`src/rtl/scan_test_painter.sv`:
```
// LED panel test-pattern painter: address bits, marching column/row and a scaling
// checkerboard, stepped by frame ticks with optional automatic mode cycling.
//
// mode  | meaning
// 0     | static address bits {border, y pow2, x pow2}
// 1     | marching column (green) over border (blue)
// 2     | marching row (red) over border (blue)
// 3     | checkerboard, square size 2**cursor[1:0]
module scan_test_painter #(
  parameter int X_BITS      = 6,
  parameter int Y_BITS      = 6,
  parameter int FRAME_BITS  = 13,
  parameter int STEP_FRAMES = 4,
  parameter int MODE_FRAMES = 512
) (
  input  logic                  clk,
  input  logic                  reset,
  input  logic [FRAME_BITS-1:0] frame,
  input  logic [7:0]            subframe,
  input  logic [X_BITS-1:0]     x,
  input  logic [Y_BITS-1:0]     y,
  input  logic                  auto_en,
  input  logic                  mode_next,
  output logic [2:0]            rgb,
  output logic [1:0]            mode
);

  localparam int C_BITS = (X_BITS > Y_BITS) ? X_BITS : Y_BITS;
  localparam int S_BITS = (STEP_FRAMES > 1) ? $clog2(STEP_FRAMES) : 1;
  localparam int D_BITS = (MODE_FRAMES > 1) ? $clog2(MODE_FRAMES) : 1;

  localparam logic [S_BITS-1:0] STEP_LAST  = S_BITS'(STEP_FRAMES - 1);
  localparam logic [D_BITS-1:0] DWELL_LAST = D_BITS'(MODE_FRAMES - 1);
  localparam logic [C_BITS-1:0] X_LAST     = C_BITS'((1 << X_BITS) - 1);
  localparam logic [C_BITS-1:0] Y_LAST     = C_BITS'((1 << Y_BITS) - 1);
  localparam logic [C_BITS-1:0] CHK_LAST   = C_BITS'(3);

  localparam logic [1:0] M_ADDR  = 2'd0;
  localparam logic [1:0] M_COL   = 2'd1;
  localparam logic [1:0] M_ROW   = 2'd2;
  localparam logic [1:0] M_CHECK = 2'd3;

  logic [1:0]            r_mode;
  logic [C_BITS-1:0]     r_cursor;
  logic [S_BITS-1:0]     r_step_cnt;
  logic [D_BITS-1:0]     r_dwell_cnt;
  logic [FRAME_BITS-1:0] r_prev_frame;
  logic [2:0]            r_rgb;

  logic [1:0]        w_mode_nxt;
  logic [C_BITS-1:0] w_cursor_nxt;
  logic [C_BITS-1:0] w_cursor_wrap;
  logic [S_BITS-1:0] w_step_nxt;
  logic [D_BITS-1:0] w_dwell_nxt;
  logic              w_tick;
  logic              w_step_done;
  logic              w_dwell_done;
  logic              w_adv;
  logic [2:0]        w_pix;
  logic              w_border;
  logic              w_xs;
  logic              w_ys;
  logic [1:0]        w_k;
  logic              w_chk;
  logic              w_unused;

  // subframe only exists so this painter drops into the common painter socket
  assign w_unused = ^subframe;

  assign w_tick       = (frame != r_prev_frame);
  assign w_step_done  = (r_step_cnt == STEP_LAST);
  assign w_dwell_done = (r_dwell_cnt == DWELL_LAST);
  assign w_adv        = mode_next | (auto_en & w_tick & w_dwell_done);

  always_ff @(posedge clk) begin
    if (reset) begin
      r_mode       <= M_ADDR;
      r_cursor     <= '0;
      r_step_cnt   <= '0;
      r_dwell_cnt  <= '0;
      r_prev_frame <= frame;
      r_rgb        <= '0;
    end else begin
      r_mode       <= w_mode_nxt;
      r_cursor     <= w_cursor_nxt;
      r_step_cnt   <= w_step_nxt;
      r_dwell_cnt  <= w_dwell_nxt;
      r_prev_frame <= frame;
      r_rgb        <= w_pix;
    end
  end

  always_comb begin
    w_cursor_wrap = '0;
    case (r_mode)
      M_COL:   w_cursor_wrap = (r_cursor == X_LAST)   ? '0 : r_cursor + C_BITS'(1);
      M_ROW:   w_cursor_wrap = (r_cursor == Y_LAST)   ? '0 : r_cursor + C_BITS'(1);
      M_CHECK: w_cursor_wrap = (r_cursor == CHK_LAST) ? '0 : r_cursor + C_BITS'(1);
      default: w_cursor_wrap = '0;
    endcase
  end

  // A mode advance wins over a same-cycle cursor step and restarts every timer.
  always_comb begin
    w_mode_nxt   = r_mode;
    w_cursor_nxt = r_cursor;
    w_step_nxt   = r_step_cnt;
    w_dwell_nxt  = r_dwell_cnt;
    if (w_tick) begin
      if (w_step_done) begin
        w_step_nxt   = '0;
        w_cursor_nxt = w_cursor_wrap;
      end else begin
        w_step_nxt = r_step_cnt + S_BITS'(1);
      end
      if (auto_en && !w_dwell_done) begin
        w_dwell_nxt = r_dwell_cnt + D_BITS'(1);
      end
    end
    if (w_adv) begin
      w_mode_nxt   = r_mode + 2'd1;
      w_cursor_nxt = '0;
      w_step_nxt   = '0;
      w_dwell_nxt  = '0;
    end
  end

  assign w_border = (x == '0) | (x == '1) | (y == '0) | (y == '1);
  assign w_xs     = (x != '0) && ((x & (x - X_BITS'(1))) == '0);
  assign w_ys     = (y != '0) && ((y & (y - Y_BITS'(1))) == '0);
  assign w_k      = r_cursor[1:0];
  assign w_chk    = x[w_k] ^ y[w_k];

  always_comb begin
    w_pix = '0;
    case (r_mode)
      M_ADDR:  w_pix = {w_border, w_ys, w_xs};
      M_COL:   w_pix = {w_border, (x == r_cursor[X_BITS-1:0]), 1'b0};
      M_ROW:   w_pix = {w_border, 1'b0, (y == r_cursor[Y_BITS-1:0])};
      M_CHECK: w_pix = {w_chk, w_chk, w_chk};
      default: w_pix = '0;
    endcase
  end

  assign rgb  = r_rgb;
  assign mode = r_mode;

endmodule

```
`config.mk`:
```
export PLATFORM = ihp-sg13g2
export DESIGN_NAME = scan_test_painter
export DESIGN_NICKNAME = d
export VERILOG_FILES = /design/src/rtl/scan_test_painter.sv
export SDC_FILE = /design/constraint.sdc
export NUM_CORES = 1
export LEC_CHECK = 0
export BUFFER_PORTS_ARGS = -buffer_cell sg13g2_buf_4
export CORE_ASPECT_RATIO = 0.7
export CORE_MARGIN = 24
export CORE_UTILIZATION = 55
export CTS_CLUSTER_SIZE = 8
export DETAILED_ROUTE_END_ITERATION = 12
export GPL_TIMING_DRIVEN = 0
export PLACE_DENSITY = 0.81
export SLEW_MARGIN = 10
export SYNTH_ARGS = -nofsm -noshare
export SYNTH_HDL_FRONTEND = slang
export SYNTH_SLANG_ARGS = --single-unit
```
`constraint.sdc`:
```
create_clock -name clk -period 2.55 [get_ports clk]
set_input_delay 0.765 -clock clk [delete_from_list [all_inputs] [get_ports clk]]
set_output_delay 0.765 -clock clk [all_outputs]
set_load 0.1 [all_outputs]
```
`ihp-sg13g2_excerpts/config.mk`:
```
# Some lines of ihp-sg13g2/config.mk
# A value set with ?= is a default, which the design's own settings replace.
export DONT_USE_CELLS += \
sg13g2_lgcp_1 \
sg13g2_sighold \
sg13g2_slgcp_1 \
sg13g2_dfrbp_2
export IO_PLACER_V ?= Metal2
export IO_PLACER_H ?= Metal3
export CORE_MARGIN ?= 17.5
export PLACE_DENSITY ?= 0.65
export MIN_ROUTING_LAYER    ?= Metal2
export MAX_ROUTING_LAYER    ?= Metal5
```
`ihp-sg13g2_excerpts/tech.lef`:
```
# Some lines of ihp-sg13g2/lef/sg13g2_tech.lef
LAYER Metal2
  TYPE ROUTING ;
  DIRECTION VERTICAL ;
  PITCH 0.48 ;
  WIDTH 0.20 ;
END Metal2
LAYER Metal3
  TYPE ROUTING ;
  DIRECTION HORIZONTAL ;
  PITCH 0.42 ;
  WIDTH 0.20 ;
END Metal3
LAYER Metal4
  TYPE ROUTING ;
  DIRECTION VERTICAL ;
  PITCH 0.48 ;
  WIDTH 0.20 ;
END Metal4
LAYER Metal5
  TYPE ROUTING ;
  DIRECTION HORIZONTAL ;
  PITCH 0.42 ;
  WIDTH 0.20 ;
END Metal5
# Some lines of ihp-sg13g2/lef/sg13g2_stdcell.lef
SITE CoreSite
  CLASS CORE ;
  SIZE 0.48 BY 3.78 ;
END CoreSite
```
`ihp-sg13g2_excerpts/setRC.tcl`:
```
# Some lines of ihp-sg13g2/setRC.tcl
# kohm/um and pF/um, for estimates until the routed wires are extracted.
set_layer_rc -layer Metal2 -resistance 2.53519E-03 -capacitance 1.69121E-04
set_layer_rc -layer Metal3 -resistance 1.54329E-03 -capacitance 1.82832E-04
set_layer_rc -layer Metal4 -resistance 6.31424E-04 -capacitance 1.66454E-04
set_layer_rc -layer Metal5 -resistance 6.84051E-04 -capacitance 8.57431E-05
set_wire_rc -signal -resistance 2.07259E-03 -capacitance 1.73072E-04
set_wire_rc -clock -resistance 2.48603E-03 -capacitance 1.44812E-04
```
`ihp-sg13g2_excerpts/cells.lib`:
```
/* Parts of the Liberty data used for synthesis and timing (excerpt, values as in the source). It
   holds, for a selection of cell families, the type with the most total area after synthesis (run
   1). Some cells of the worst setup path after layout (run 1) are included. Delay tables are given
   for some arcs of that path, cut to the rows and columns near its slews and loads. Where several
   tables fit an arc's edges, the slowest sets its delay; tables that set no delay on this path are
   left out. The other tables are samples, cut to their first index points. Other cells, attributes
   and tables are omitted. */
/* ihp-sg13g2/lib/sg13g2_stdcell_typ_1p20V_25C.lib */
library (sg13g2_stdcell_typ_1p20V_25C) {
  delay_model : table_lookup;
  capacitive_load_unit (1,pf);
  leakage_power_unit : "1pW";
  time_unit : "1ns";
  voltage_unit : "1V";
  input_threshold_pct_fall : 50;
  input_threshold_pct_rise : 50;
  nom_temperature : 25;
  nom_voltage : 1.2;
  output_threshold_pct_fall : 50;
  output_threshold_pct_rise : 50;
  slew_lower_threshold_pct_fall : 20;
  slew_lower_threshold_pct_rise : 20;
  slew_upper_threshold_pct_fall : 80;
  slew_upper_threshold_pct_rise : 80;
  operating_conditions (sg13g2_stdcell_typ_1p20V_25C) {
    process : 1;
    temperature : 25;
    voltage : 1.2;
  }
  power_lut_template (POWER_7x7ds1) {
    variable_1 : input_transition_time;
    variable_2 : total_output_net_capacitance;
  }
  lu_table_template (TIMING_DELAY_7x7ds1) {
    variable_1 : input_net_transition;
    variable_2 : total_output_net_capacitance;
  }
  power_lut_template (passive_POWER_7x1ds1) {
    variable_1 : input_transition_time;
  }
  cell (sg13g2_a21oi_1) {
    area : 9.072;
    cell_leakage_power : 114.477;
    pin (Y) {
      direction : "output";
      function : "!((A1*A2)+B1)";
    }
    pin (A1) {
      direction : "input";
      capacitance : 0.00301392;
      rise_capacitance : 0.00298592;
      fall_capacitance : 0.00304192;
    }
    pin (A2) {
      direction : "input";
      capacitance : 0.00304949;
      rise_capacitance : 0.00309582;
      fall_capacitance : 0.00300316;
    }
    pin (B1) {
      direction : "input";
      capacitance : 0.00287829;
      rise_capacitance : 0.0029488;
      fall_capacitance : 0.00280779;
    }
  }
  cell (sg13g2_buf_4) {
    area : 14.5152;
    pin (X) {
      direction : "output";
      function : "A";
      timing () {
        related_pin : "A";
        timing_sense : positive_unate;
        timing_type : combinational;
        cell_fall (TIMING_DELAY_7x7ds1) {
          index_1 ("0.0186, 0.0966");
          index_2 ("0.001, 0.0936");
          values ( \
            "0.0624446, 0.126646", \
            "0.0998451, 0.165055" \
          );
        }
      }
    }
    pin (A) {
      direction : "input";
      capacitance : 0.00370215;
      rise_capacitance : 0.0038592;
      fall_capacitance : 0.00354511;
    }
  }
  cell (sg13g2_dfrbpq_1) {
    area : 48.9888;
    cell_leakage_power : 510.516;
    pin (Q) {
      direction : "output";
      function : "IQ";
    }
    pin (CLK) {
      direction : "input";
      capacitance : 0.00276968;
      rise_capacitance : 0.00296935;
      fall_capacitance : 0.00253673;
      internal_power () {
        rise_power (passive_POWER_7x1ds1) {
          index_1 ("0.0186, 0.0966, 0.174");
          values ( \
            "0.0110468, 0.0106605, 0.0106869" \
          );
        }
      }
    }
    pin (D) {
      direction : "input";
      capacitance : 0.00141962;
      rise_capacitance : 0.00140953;
      fall_capacitance : 0.00142972;
    }
    pin (RESET_B) {
      direction : "input";
      capacitance : 0.00508666;
      rise_capacitance : 0.00509659;
      fall_capacitance : 0.00507838;
    }
    ff (IQ,IQN) {
      clear : "RESET_B'";
      clocked_on : "CLK";
      next_state : "D";
    }
  }
  cell (sg13g2_nand3_1) {
    area : 9.072;
    pin (Y) {
      direction : "output";
      function : "!(A*B*C)";
      timing () {
        related_pin : "C";
        timing_sense : negative_unate;
        timing_type : combinational;
        cell_rise (TIMING_DELAY_7x7ds1) {
          index_1 ("0.0966, 0.174, 0.3294");
          index_2 ("0.001, 0.0234, 0.039");
          values ( \
            "0.0617536, 0.139592, 0.184045", \
            "0.0792797, 0.175198, 0.224006", \
            "0.102656, 0.231595, 0.291776" \
          );
        }
      }
    }
    pin (A) {
      direction : "input";
      capacitance : 0.00287977;
      rise_capacitance : 0.00291574;
      fall_capacitance : 0.0028438;
    }
    pin (B) {
      direction : "input";
      capacitance : 0.00300949;
      rise_capacitance : 0.00311491;
      fall_capacitance : 0.00290407;
    }
    pin (C) {
      direction : "input";
      capacitance : 0.00297917;
      rise_capacitance : 0.00310025;
      fall_capacitance : 0.00285809;
    }
  }
  cell (sg13g2_nor2_1) {
    area : 7.2576;
    cell_leakage_power : 82.9235;
    pin (Y) {
      direction : "output";
      function : "!(A+B)";
    }
    pin (A) {
      direction : "input";
      capacitance : 0.00304068;
      rise_capacitance : 0.00301218;
      fall_capacitance : 0.00306918;
    }
    pin (B) {
      direction : "input";
      capacitance : 0.00291906;
      rise_capacitance : 0.00299277;
      fall_capacitance : 0.00284534;
    }
  }
  cell (sg13g2_o21ai_1) {
    area : 9.072;
    pin (Y) {
      direction : "output";
      function : "!((A1+A2)*B1)";
      timing () {
        related_pin : "A1";
        timing_sense : negative_unate;
        timing_type : combinational;
        cell_fall (TIMING_DELAY_7x7ds1) {
          index_1 ("0.0966, 0.174");
          index_2 ("0.001, 0.0234, 0.039");
          values ( \
            "0.0732122, 0.176555, 0.241735", \
            "0.089886, 0.206298, 0.274053" \
          );
        }
      }
    }
    pin (A1) {
      direction : "input";
      capacitance : 0.00337155;
      rise_capacitance : 0.00346418;
      fall_capacitance : 0.00327892;
    }
    pin (A2) {
      direction : "input";
      capacitance : 0.0033406;
      rise_capacitance : 0.00352754;
      fall_capacitance : 0.00315366;
    }
    pin (B1) {
      direction : "input";
      capacitance : 0.00320963;
      rise_capacitance : 0.00329962;
      fall_capacitance : 0.00311964;
    }
  }
  cell (sg13g2_xor2_1) {
    area : 14.5152;
    cell_leakage_power : 184.817;
    pin (X) {
      direction : "output";
      function : "(A^B)";
      timing () {
        related_pin : "A";
        timing_sense : positive_unate;
        timing_type : combinational;
        when : "!B";
        cell_fall (TIMING_DELAY_7x7ds1) {
          index_1 ("0.0186, 0.0966, 0.174");
          index_2 ("0.001, 0.0234");
          values ( \
            "0.0876569, 0.14919", \
            "0.116582, 0.179129", \
            "0.136023, 0.200303" \
          );
        }
      }
      internal_power () {
        related_pin : "B";
        rise_power (POWER_7x7ds1) {
          index_1 ("0.0186, 0.0966");
          index_2 ("0.001, 0.0234, 0.039");
          values ( \
            "0.00742155, 0.00698425, 0.00675817", \
            "0.00669373, 0.00663575, 0.00648968" \
          );
        }
      }
    }
    pin (A) {
      direction : "input";
      capacitance : 0.00574527;
      rise_capacitance : 0.00581365;
      fall_capacitance : 0.00567688;
    }
    pin (B) {
      direction : "input";
      capacitance : 0.00513561;
      rise_capacitance : 0.00521677;
      fall_capacitance : 0.00505445;
    }
  }
}
```
The excerpt's cells in the synthesized netlist (run 1).
Instances and area: dfrbpq_1 (count 35, area 1714.6 µm²); xor2_1 (count 35, area 508.0 µm²); nor2_1 (count 21, area 152.4 µm²); a21oi_1 (count 16, area 145.2 µm²); o21ai_1 (count 11, area 99.8 µm²); nand3_1 (count 10, area 90.7 µm²); other types (22) (count 76, area 821.9 µm²); all cells (count 204, area 3532.6 µm²).

Worst setup path after layout (run 1), arc by arc. With extracted wires. A load is pins plus wire; the timer also models wire resistance, so a delay can differ from the table's value at that load.

Kind: input to register. Arrival at the input port: 0.7650 ns.

Arcs: buf_4 (arc A -> X, edges fall -> fall, input wire delay 0.0001 ns, slew at the input 0.0001 ns, output load 0.0096 pF, cell delay 0.0595 ns, arrival at the output 0.8246 ns); xor2_1 (arc A -> X, edges fall -> fall, input wire delay 0.0001 ns, slew at the input 0.0217 ns, output load 0.0043 pF, cell delay 0.0978 ns, arrival at the output 0.9224 ns); nor4_1 (arc A -> Y, edges fall -> rise, input wire delay 0.0000 ns, slew at the input 0.0473 ns, output load 0.0058 pF, cell delay 0.1827 ns, arrival at the output 1.1052 ns); nand4_1 (arc B -> Y, edges rise -> fall, input wire delay 0.0001 ns, slew at the input 0.1559 ns, output load 0.0259 pF, cell delay 0.3242 ns, arrival at the output 1.4295 ns); nand3_1 (arc C -> Y, edges fall -> rise, input wire delay 0.0003 ns, slew at the input 0.3094 ns, output load 0.0209 pF, cell delay 0.2099 ns, arrival at the output 1.6397 ns); buf_8 (arc A -> X, edges rise -> rise, input wire delay 0.0004 ns, slew at the input 0.1619 ns, output load 0.0150 pF, cell delay 0.1201 ns, arrival at the output 1.7602 ns); buf_1 (arc A -> X, edges rise -> rise, input wire delay 0.0002 ns, slew at the input 0.0279 ns, output load 0.0331 pF, cell delay 0.1461 ns, arrival at the output 1.9065 ns); o21ai_1 (arc A1 -> Y, edges rise -> fall, input wire delay 0.0005 ns, slew at the input 0.1405 ns, output load 0.0050 pF, cell delay 0.1022 ns, arrival at the output 2.0093 ns); a21oi_1 (arc A1 -> Y, edges fall -> rise, input wire delay 0.0000 ns, slew at the input 0.0686 ns, output load 0.0024 pF, cell delay 0.0721 ns, arrival at the output 2.0814 ns).

Data arrival time: 2.0814 ns. Required time: 2.6412 ns. Path slack: 0.5597 ns.

==> impl_metrics.tcl, run 1 <==
set metrics [dict create \
    synthXorXnorAreaFrac_pct 15.6 \
    drtAntennaViolNets 0 \
    layout_min_cycle_time_ns 1.99 \
    clkSinkCount 35 \
    synth_commonest_cells "35 x dfrbpq_1, 35 x xor2_1, 21 x nor2_1" \
    utilization_pct 72.8 \
    drive_gt1_share_pct 15.8 \
    start_kind "input port" \
    antenna_found_initial 0 \
    worstSetupPathType "in2reg" \
    die_h_um 115 \
    hold_violations 0 \
    drv_fanout 0 \
    finClkSkew_ns 0.00521 \
    cts_buffer_depth 2 \
    vias 1570 \
    fin_crit_sh_pct 78.0 \
    switching_share_pct 17.2 \
    clkPwrFrac_pct 23.3 \
    synth_cell_type_count 28 \
    via_per_inst 5.38 \
    fin_area_um2 4470 \
    cpPeakStageDelay_ns 0.32 \
    synth_area_um2 3530 \
    fmax_mhz 502 \
    synth-simple-area-share_pct 22.4 \
    r2r_cells 8 \
    cts_root_buffer "buf_4" \
    ys_seq_area_share_pct 48.5 \
    ys_ff_latch 35 \
    status "finished, final reports clean" \
    maxCapViolCount 0 \
    setup_viol 0 \
    post-place-ws_ns 0.294 \
    postCtsSetupRepairBufs 0 \
    fin_cells 292 \
    hold_class "reg2reg" \
    clkTransAtPathRegs_ns 0.04 \
    path_cells "buf_4 -> xor2_1 -> nor4_1 -> nand4_1 -> nand3_1 -> buf_8 -> buf_1 -> o21ai_1 -> a21oi_1" \
    cts-resized-gates 0 \
    synth_comb_area_leader "simple AND/OR/NAND/NOR gates" \
    wl_per_cell_um 21.5 \
    ctsHoldBuffers 0 \
    io_pins 42 \
    reg2reg_slack_ns 0.99 \
    power_per_cell_area_nw_per_um2 254 \
    holdWs_ns 0.343 \
    portBuffers 33 \
    rsz0062_at_grt "false" \
    synth_top_area_cell "dfrbpq_1" \
    hpwlAfterDp_um 5080 \
    p_total_mw 1.13 \
    dpl_cell_area_um2 4310 \
    fin_setup_tns_ns 0 \
    synth_warnings 1 \
    numCtsBuffers 9 \
    firstDrtPassIters 4 \
    endpoint "r_cursor[1]" \
    htreeDepth 3 \
    synth_top_area_share_pct 48.5 \
    cp-end-kind "flip-flop" \
    drtIter0Drc 66 \
    synth_ff_type "dfrbpq_1" \
    netlist_instances 204 \
    clock_latency_ns 0.22 \
    grt_pass1_vias 1699 \
    path_delay_family "simple AND/OR/NAND/NOR gates" \
    muxShareOfSynthArea_pct 2.67 \
    tightest_slew_ns 0.309 \
    required_ns 2.64 \
    rr_endpoint "r_cursor[1]" \
    pwr-share-seq_pct 67.0 \
    grt_use_total_pct 5.61 \
    wirelength_um 6270 \
    grt_max_degree 9 \
    area_growth_pct 26.5 \
    postSynthAreaPerCell_um2 17.3 \
    crit_buf_inv 3 \
    drv_slew 0 \
    setup_ws_ns 0.560 \
    well_tap_count 0 \
    critPathMaxFanout 8 \
    place_congestion 0.481 \
    regToRegStartpoint "r_prev_frame[10]" \
    crit_start "frame[9]" \
    place_inst 278 \
    core_um2 6140 \
    cp_slowest_cell "nand4_1" \
    drc_errors 0 \
    die_w_um 144 \
    crit_cells 9 \
    num_rows 17 \
    start_util_pct 57.6 \
    p_int_mw 0.938 \
    arrival_ns 2.08 \
    slew_headroom_pct 87.7 \
    die-area_um2 16500 \
    fin_nets 326 \
    vdd_drop_max_mv 2.37 \
    synth_area_leaders "dfrbpq_1 49%, xor2_1 14%, nor2_1 4.3%, a21oi_1 4.1%, o21ai_1 2.8%" \
    cts_tree "built" \
    grt_pass1_wl_um 10100 \
    p_sw_mw 0.195 \
    n_antenna_cell 0 \
    synth_compound_area_share_pct 7.60 \
    p_leak_nw 128 \
    p_comb_share_pct 9.7 \
    grt_overflow 0 \
]
[worst min-delay path by stage]
| stage | from | endpoint | cells past startpoint |
|---|---|---|---|
| 6_report | r_dwell_cnt[5] | r_dwell_cnt[5] | 2 |
| 5_1_grt | r_step_cnt[0] | r_step_cnt[0] | 2 |
| 2_1_floorplan | r_step_cnt[0] | r_step_cnt[0] | 2 |
| 4_1_cts | r_step_cnt[1] | r_step_cnt[1] | 2 |
| 3_3_place_gp | r_dwell_cnt[8] | r_dwell_cnt[8] | 2 |
| 3_5_place_dp | r_step_cnt[1] | r_step_cnt[1] | 2 |
[flip-flops by register name (all words and copies together) (netlist names)]
name,flops
r_prev_frame,13
r_dwell_cnt,9
r_cursor,6
rgb,3
mode,2
r_step_cnt,2
[cell usage in the layout, fill, tap and decap left out]
| cell | instances |
|---|---|
| and3_1 | 2 |
| buf_1 | 10 |
| inv_1 | 11 |
| nand2_1 | 8 |
| or3_1 | 1 |
| a22oi_1 | 1 |
| nor3_1 | 9 |
| o21ai_1 | 11 |
| nand3b_1 | 1 |
| a21oi_1 | 16 |
| or4_1 | 6 |
| mux4_1 | 2 |
| nor2_1 | 21 |
| and2_1 | 2 |
| mux2_1 | 1 |
| xor2_1 | 35 |
| a21o_1 | 1 |
| nand2b_1 | 7 |
| nand3_1 | 10 |
| xnor2_1 | 3 |
| buf_8 | 1 |
| buf_2 | 3 |
| nor2b_1 | 2 |
| tiehi | 35 |
| buf_4 | 42 |
| dfrbpq_1 | 35 |
| nand4_1 | 7 |
| or2_1 | 2 |
| nor4_1 | 7 |
[per-layer routing]
metal / up-vias / wire, µm / GRT usage [%]
Metal1: 876 / - / -
Metal2: 671 / 3350 / 14.1
Metal3: 23 / 2790 / 8.95
Metal4: 0 / 129 / 0
Metal5: - / 0 / 0
[final cells by class]
cell class | count | area [µm²]
clock inverter | 5 | 27.2
timing repair buffer | 40 | 530
multi-input combinational | 155 | 1710
fill | 291 | 1670
tie | 35 | 254
clock buffer | 9 | 131
buffer | 7 | 72.6
inverter | 6 | 32.7
sequential | 35 | 1710
[logic make-up after synthesis]
kind of cell / after synthesis
other: 1
buffers and inverters: 13
multiplexers: 3
XOR/XNOR: 38
AO/OA/AOI/OAI: 29
AND/OR/NAND/NOR: 85
flip-flops: 35
[power groups by stage]
| stage | Clock, mW | Sequential (mW) | Combinational [mW] |
|---|---|---|---|
| floorplan | 0 | 0.779 | 0.0478 |
| global placement | 0 | 0.767 | 0.104 |
| detailed placement | 0 | 0.767 | 0.109 |
| CTS | 0.268 | 0.759 | 0.109 |
| global route | 0.293 | 0.759 | 0.121 |
| finish | 0.264 | 0.759 | 0.110 |
[tightest hold or removal path, stage by stage (launching register included)]
cell and delay (ns):
dfrbpq_1 0.19, xor2_1 0.09, nor2_1 0.04
No activity file was read; power rests on OpenSTA's default activity.
==> run 2, diff against run 1 <==
==> constraint.sdc (replaced) <==
create_clock -name clk -period 1.9 [get_ports clk]
set_input_delay 0.57 -clock clk [delete_from_list [all_inputs] [get_ports clk]]
set_output_delay 0.57 -clock clk [all_outputs]
set_load 0.1 [all_outputs]
==> run 2 against run 1 <==
Against the previous run:
- count of clock-buffer cells in the layout unchanged
- cell count increased by 0.68%
- non-clock buffer count increased by 2
- total power increased by 34%
- hold slack about the same
- critical path type unchanged
- worst setup slack got worse by 0.28 ns
- clock skew about the same
- critical endpoint unchanged
==> impl_metrics.tcl, run 2 (synthesis gave the netlist of run 1 again) <==
set metrics [dict create \
    die-area_um2 16500 \
    hold_violations 0 \
    status "finished, final reports clean" \
    htreeDepth 3 \
    p_total_mw 1.52 \
    clkSinkCount 35 \
    die_w_um 144 \
    vdd_drop_max_mv 3.18 \
    cts_root_buffer "buf_4" \
    drv_fanout 0 \
    n_antenna_cell 0 \
    drc_errors 0 \
    portBuffers 33 \
    grt_overflow 0 \
    finClkSkew_ns 0.00536 \
    grt_use_total_pct 5.61 \
    setup_viol 0 \
    numCtsBuffers 9 \
    layout_min_cycle_time_ns 1.62 \
    vias 1572 \
    path_cells "buf_4 -> xor2_1 -> nor4_1 -> nand4_1 -> buf_4 -> nand3_1 -> buf_8 -> buf_1 -> o21ai_1 -> a21oi_1" \
    cpMostUsedCell "buf_4" \
    area_growth_pct 27.1 \
    worstSetupPathType "in2reg" \
    layout_commonest_cell "buf_4" \
    grt_pass1_vias 1699 \
    utilization_pct 73.1 \
    required_ns 1.99 \
    maxCapViolCount 0 \
    drv_slew 0 \
    drtIter0Drc 83 \
    place_inst 278 \
    clock_latency_ns 0.22 \
    tightest_slew_ns 0.223 \
    hpwlAfterDp_um 5080 \
    cpPeakStageDelay_ns 0.18 \
    die_h_um 115 \
    grt_max_degree 9 \
    wl_per_cell_um 21.3 \
    fin_crit_sh_pct 85.2 \
    antenna_found_initial 0 \
    io_pins 42 \
    cp-end-kind "flip-flop" \
    drive_gt1_share_pct 16.0 \
    critPathMaxFanout 8 \
    hold_class "reg2reg" \
    grt_pass1_wl_um 10100 \
    firstDrtPassIters 4 \
    via_per_inst 5.35 \
    clkTransAtPathRegs_ns 0.04 \
    slew_headroom_pct 91.1 \
    start_kind "input port" \
    num_rows 17 \
    start_util_pct 57.6 \
    rsz0062_at_grt "false" \
    fin_nets 328 \
    cp_slowest_cell "nor4_1" \
    cts_tree "built" \
    fmax_mhz 618 \
    regMostFlops "r_prev_frame" \
    post-place-ws_ns -0.161 \
    largest_register_ffs 13 \
    place_congestion 0.481 \
    wirelength_um 6260 \
    fin_cells 294 \
    setup_ws_ns 0.282 \
    well_tap_count 0 \
    reg_top3 "r_prev_frame x13, r_dwell_cnt x9, r_cursor x6" \
    p_leak_nw 127 \
    power_per_cell_area_nw_per_um2 338 \
    drtAntennaViolNets 0 \
    cts_buffer_depth 2 \
    arrival_ns 1.71 \
    core_um2 6140 \
    fin_setup_tns_ns 0 \
    mostFrequentLayoutCells "43 x buf_4, 35 x xor2_1, 35 x dfrbpq_1, 35 x tiehi, 21 x nor2_1" \
]
## run 2: through the flow
stage / hold slack (ns) / instance area (µm²)
global route: 0.372 / 4490
CTS: 0.344 / 4470
detailed placement: 0.328 / 4310
finish: 0.343 / 4490
floorplan: 0.308 / 3780
global placement: 0.326 / 4260
## run 2: per-layer routing
layer	share of wire [%]	wire length, µm	up-vias	GRT usage [%]
Metal1	-	-	882	-
Metal2	53	3330	656	14.1
Metal3	44	2790	32	8.95
Metal4	2.3	144	2	0
Metal5	0.016	1	-	0
## run 2: what timing repair did
action | CTS | global route
hold buffers | 0 | 0
setup endpoints to repair | 0 | 4
gates resized for setup | 0 | 0
setup buffers | 0 | 2
## run 2: power by group
part	internal [mW]	switching, mW
clock network	0.181	0.171
registers	1.01	0.00963
logic	0.0683	0.0796
## run 2: cell type report
class | instances | area [µm²]
Fill cell | 291 | 1650
Inverter | 6 | 32.7
Buffer | 7 | 72.6
Tie cell | 35 | 254
Clock buffer | 9 | 131
Clock inverter | 5 | 27.2
Sequential cell | 35 | 1710
Timing Repair Buffer | 42 | 552
Multi-Input combinational cell | 155 | 1710
## run 2: worst paths after layout
kind	startpoint	endpoint	slack [ns]	cells after the start
setup / recovery	frame[9]	r_cursor[1]	0.28	10
hold / removal	r_dwell_cnt[5]	r_dwell_cnt[5]	0.34	2
setup reg to reg	r_prev_frame[10]	r_cursor[1]	0.52	9
hold reg to reg	r_dwell_cnt[5]	r_dwell_cnt[5]	0.34	2
## run 2: worst max-delay path, delay by kind of cell
kind	cells	cell delay [ns]
AND/OR/NAND/NOR	3	0.44
buffers and inverters	4	0.42
AO/OA/AOI/OAI	2	0.17
XOR/XNOR	1	0.10
==> run 3, diff against run 2 <==
--- a/config.mk
+++ b/config.mk
@@ -6,13 +6,15 @@
 export NUM_CORES = 1
 export LEC_CHECK = 0
 export BUFFER_PORTS_ARGS = -buffer_cell sg13g2_buf_4
+export CELL_PAD_IN_SITES_DETAIL_PLACEMENT = 1
+export CELL_PAD_IN_SITES_GLOBAL_PLACEMENT = 2
 export CORE_ASPECT_RATIO = 0.7
 export CORE_MARGIN = 24
-export CORE_UTILIZATION = 55
+export CORE_UTILIZATION = 37
 export CTS_CLUSTER_SIZE = 8
 export DETAILED_ROUTE_END_ITERATION = 12
 export GPL_TIMING_DRIVEN = 0
-export PLACE_DENSITY = 0.81
+export PLACE_DENSITY = 0.83
 export SLEW_MARGIN = 10
 export SYNTH_ARGS = -nofsm -noshare
 export SYNTH_HDL_FRONTEND = slang
==> run 3 against run 2 <==
Against the previous run:
- worst setup slack improved by 0.011 ns
- via count fell by 2.2%
- global-route usage fell by 0.93 points
- utilization fell by 22 points
- largest cell class unchanged
==> impl_metrics.tcl, run 3 (synthesis gave the netlist of run 1 again) <==
set metrics [dict create \
    drc_errors 0 \
    hold_class "reg2reg" \
    fin_crit_sh_pct 84.6 \
    tightest_slew_ns 0.236 \
    drive_gt1_share_pct 16.0 \
    reg_top3 "r_prev_frame x13, r_dwell_cnt x9, r_cursor x6" \
    worstSetupPathType "in2reg" \
    die_w_um 165 \
    arrival_ns 1.71 \
    htreeDepth 3 \
    regToRegStartpoint "r_prev_frame[10]" \
    cts_tree "built" \
    io_pins 42 \
    grt_pass1_wl_um 11300 \
    layout_commonest_cell "buf_4" \
    portBuffers 33 \
    rsz0062_at_grt "false" \
    maxCapViolCount 0 \
    vdd_drop_max_mv 3.85 \
    ctsHoldBuffers 0 \
    regMostFlops "r_prev_frame" \
    clock_latency_ns 0.23 \
    rr_endpoint "r_dwell_cnt[5]" \
    path_delay_family "simple AND/OR/NAND/NOR gates" \
    layout_min_cycle_time_ns 1.61 \
    start_kind "input port" \
    slew_headroom_pct 90.6 \
    p_int_mw 1.26 \
    numCtsBuffers 9 \
    wl_per_cell_um 23.4 \
    post-place-ws_ns -0.0986 \
    fillers 608 \
    antenna_found_initial 0 \
    hpwlAfterDp_um 5540 \
    core_um2 8820 \
    fin_area_um2 4480 \
    clkSinkCount 35 \
    die-area_um2 21400 \
    hold_violations 0 \
    well_tap_count 0 \
    start_util_pct 40.1 \
    place_congestion 0.483 \
    mostFrequentLayoutCells "42 x buf_4, 35 x xor2_1, 35 x dfrbpq_1, 35 x tiehi, 21 x nor2_1" \
    min_path_cells 2 \
    required_ns 2.00 \
    fmax_mhz 622 \
    utilization_pct 50.8 \
    cp_slowest_cell "nor4_1" \
    setup_viol 0 \
    grt_max_degree 9 \
    area_growth_pct 26.9 \
    via_per_inst 5.23 \
    cts_root_buffer "buf_4" \
    critPathMaxFanout 8 \
    drv_slew 0 \
    worstHoldStart "r_step_cnt[1]" \
    status "finished, final reports clean" \
    p_sw_mw 0.268 \
    drtIter0Drc 77 \
    postCtsSetupRepairBufs 0 \
    drtAntennaViolNets 0 \
    cp-end-kind "flip-flop" \
    path_cells "buf_4 -> xor2_1 -> nor4_1 -> nand4_1 -> buf_2 -> buf_2 -> buf_1 -> nand4_1 -> xor2_1 -> nor2_1" \
    die_h_um 130 \
    clkPwrFrac_pct 23.5 \
    multi_input_area_um2 1710 \
    crit_buf_inv 4 \
    pwr-share-seq_pct 66.7 \
    fin_setup_tns_ns 0 \
    cts-resized-gates 0 \
    p_leak_nw 265 \
    firstDrtPassIters 4 \
    regArea_um2 1710 \
    num_rows 20 \
    wirelength_um 6870 \
    cpPeakStageDelay_ns 0.18 \
    p_comb_share_pct 9.8 \
    drv_fanout 0 \
    grt_use_total_pct 4.67 \
    switching_share_pct 17.5 \
    grt_overflow 0 \
    dpl_cell_area_um2 4310 \
    setup_ws_ns 0.293 \
    whs_endpoint "r_step_cnt[1]" \
    finClkSkew_ns 0.00508 \
    power_per_cell_area_nw_per_um2 341 \
    n_antenna_cell 0 \
    cts_buffer_depth 2 \
    fin_nets 328 \
    holdWs_ns 0.345 \
    r2r_cells 9 \
    clkTransAtPathRegs_ns 0.04 \
    vias 1537 \
    largest_register_ffs 13 \
    reg2reg_slack_ns 0.52 \
    grt_pass1_vias 1814 \
]
run 3: cell type report:
type | instances | area share, %
plain buffers | 7 | 1.62
clock buffers | 9 | 2.91
clock inverters | 5 | 0.607
inverters | 6 | 0.728
multi-input cells | 155 | 38.0
flip-flops and latches | 35 | 38.2
tie cells | 35 | 5.67
repair buffers | 42 | 12.2
run 3: stage by stage:
stage                     power [mW]  cells
after global routing            1.59    294
after floorplan                 1.11    238
after global placement          1.17    271
after CTS                       1.54    292
after detailed placement        1.18    278
final                           1.53    294
run 3: worst max-delay path by stage:
stage              from             end  depth (start not counted)
6_report       frame[9]  r_dwell_cnt[5]                         10
5_1_grt        frame[9]  r_dwell_cnt[5]                         10
3_5_place_dp   frame[9]     r_cursor[4]                          9
4_1_cts        frame[9]     r_cursor[3]                          9
2_1_floorplan  frame[7]     r_cursor[3]                          7
3_3_place_gp   frame[9]     r_cursor[0]                          7
run 3: tightest hold or removal path: stages (launching register included):
cell and delay (ns):
dfrbpq_1 0.19, xor2_1 0.09, nor2_1 0.04
run 3: power groups by stage:
stage,combinational (mW),sequential [mW],clock [mW]
floorplan,0.0641,1.04,0
global placement,0.145,1.03,0
detailed placement,0.149,1.03,0
CTS,0.150,1.02,0.373
global route,0.166,1.02,0.401
finish,0.149,1.02,0.359
run 3: routing by layer:
layer	vias to the layer above	wire length, µm	global-route usage, %
Metal1	876	-	-
Metal5	-	0	0
Metal3	0	3420	8.80
Metal2	661	3450	9.96
Metal4	0	0	0
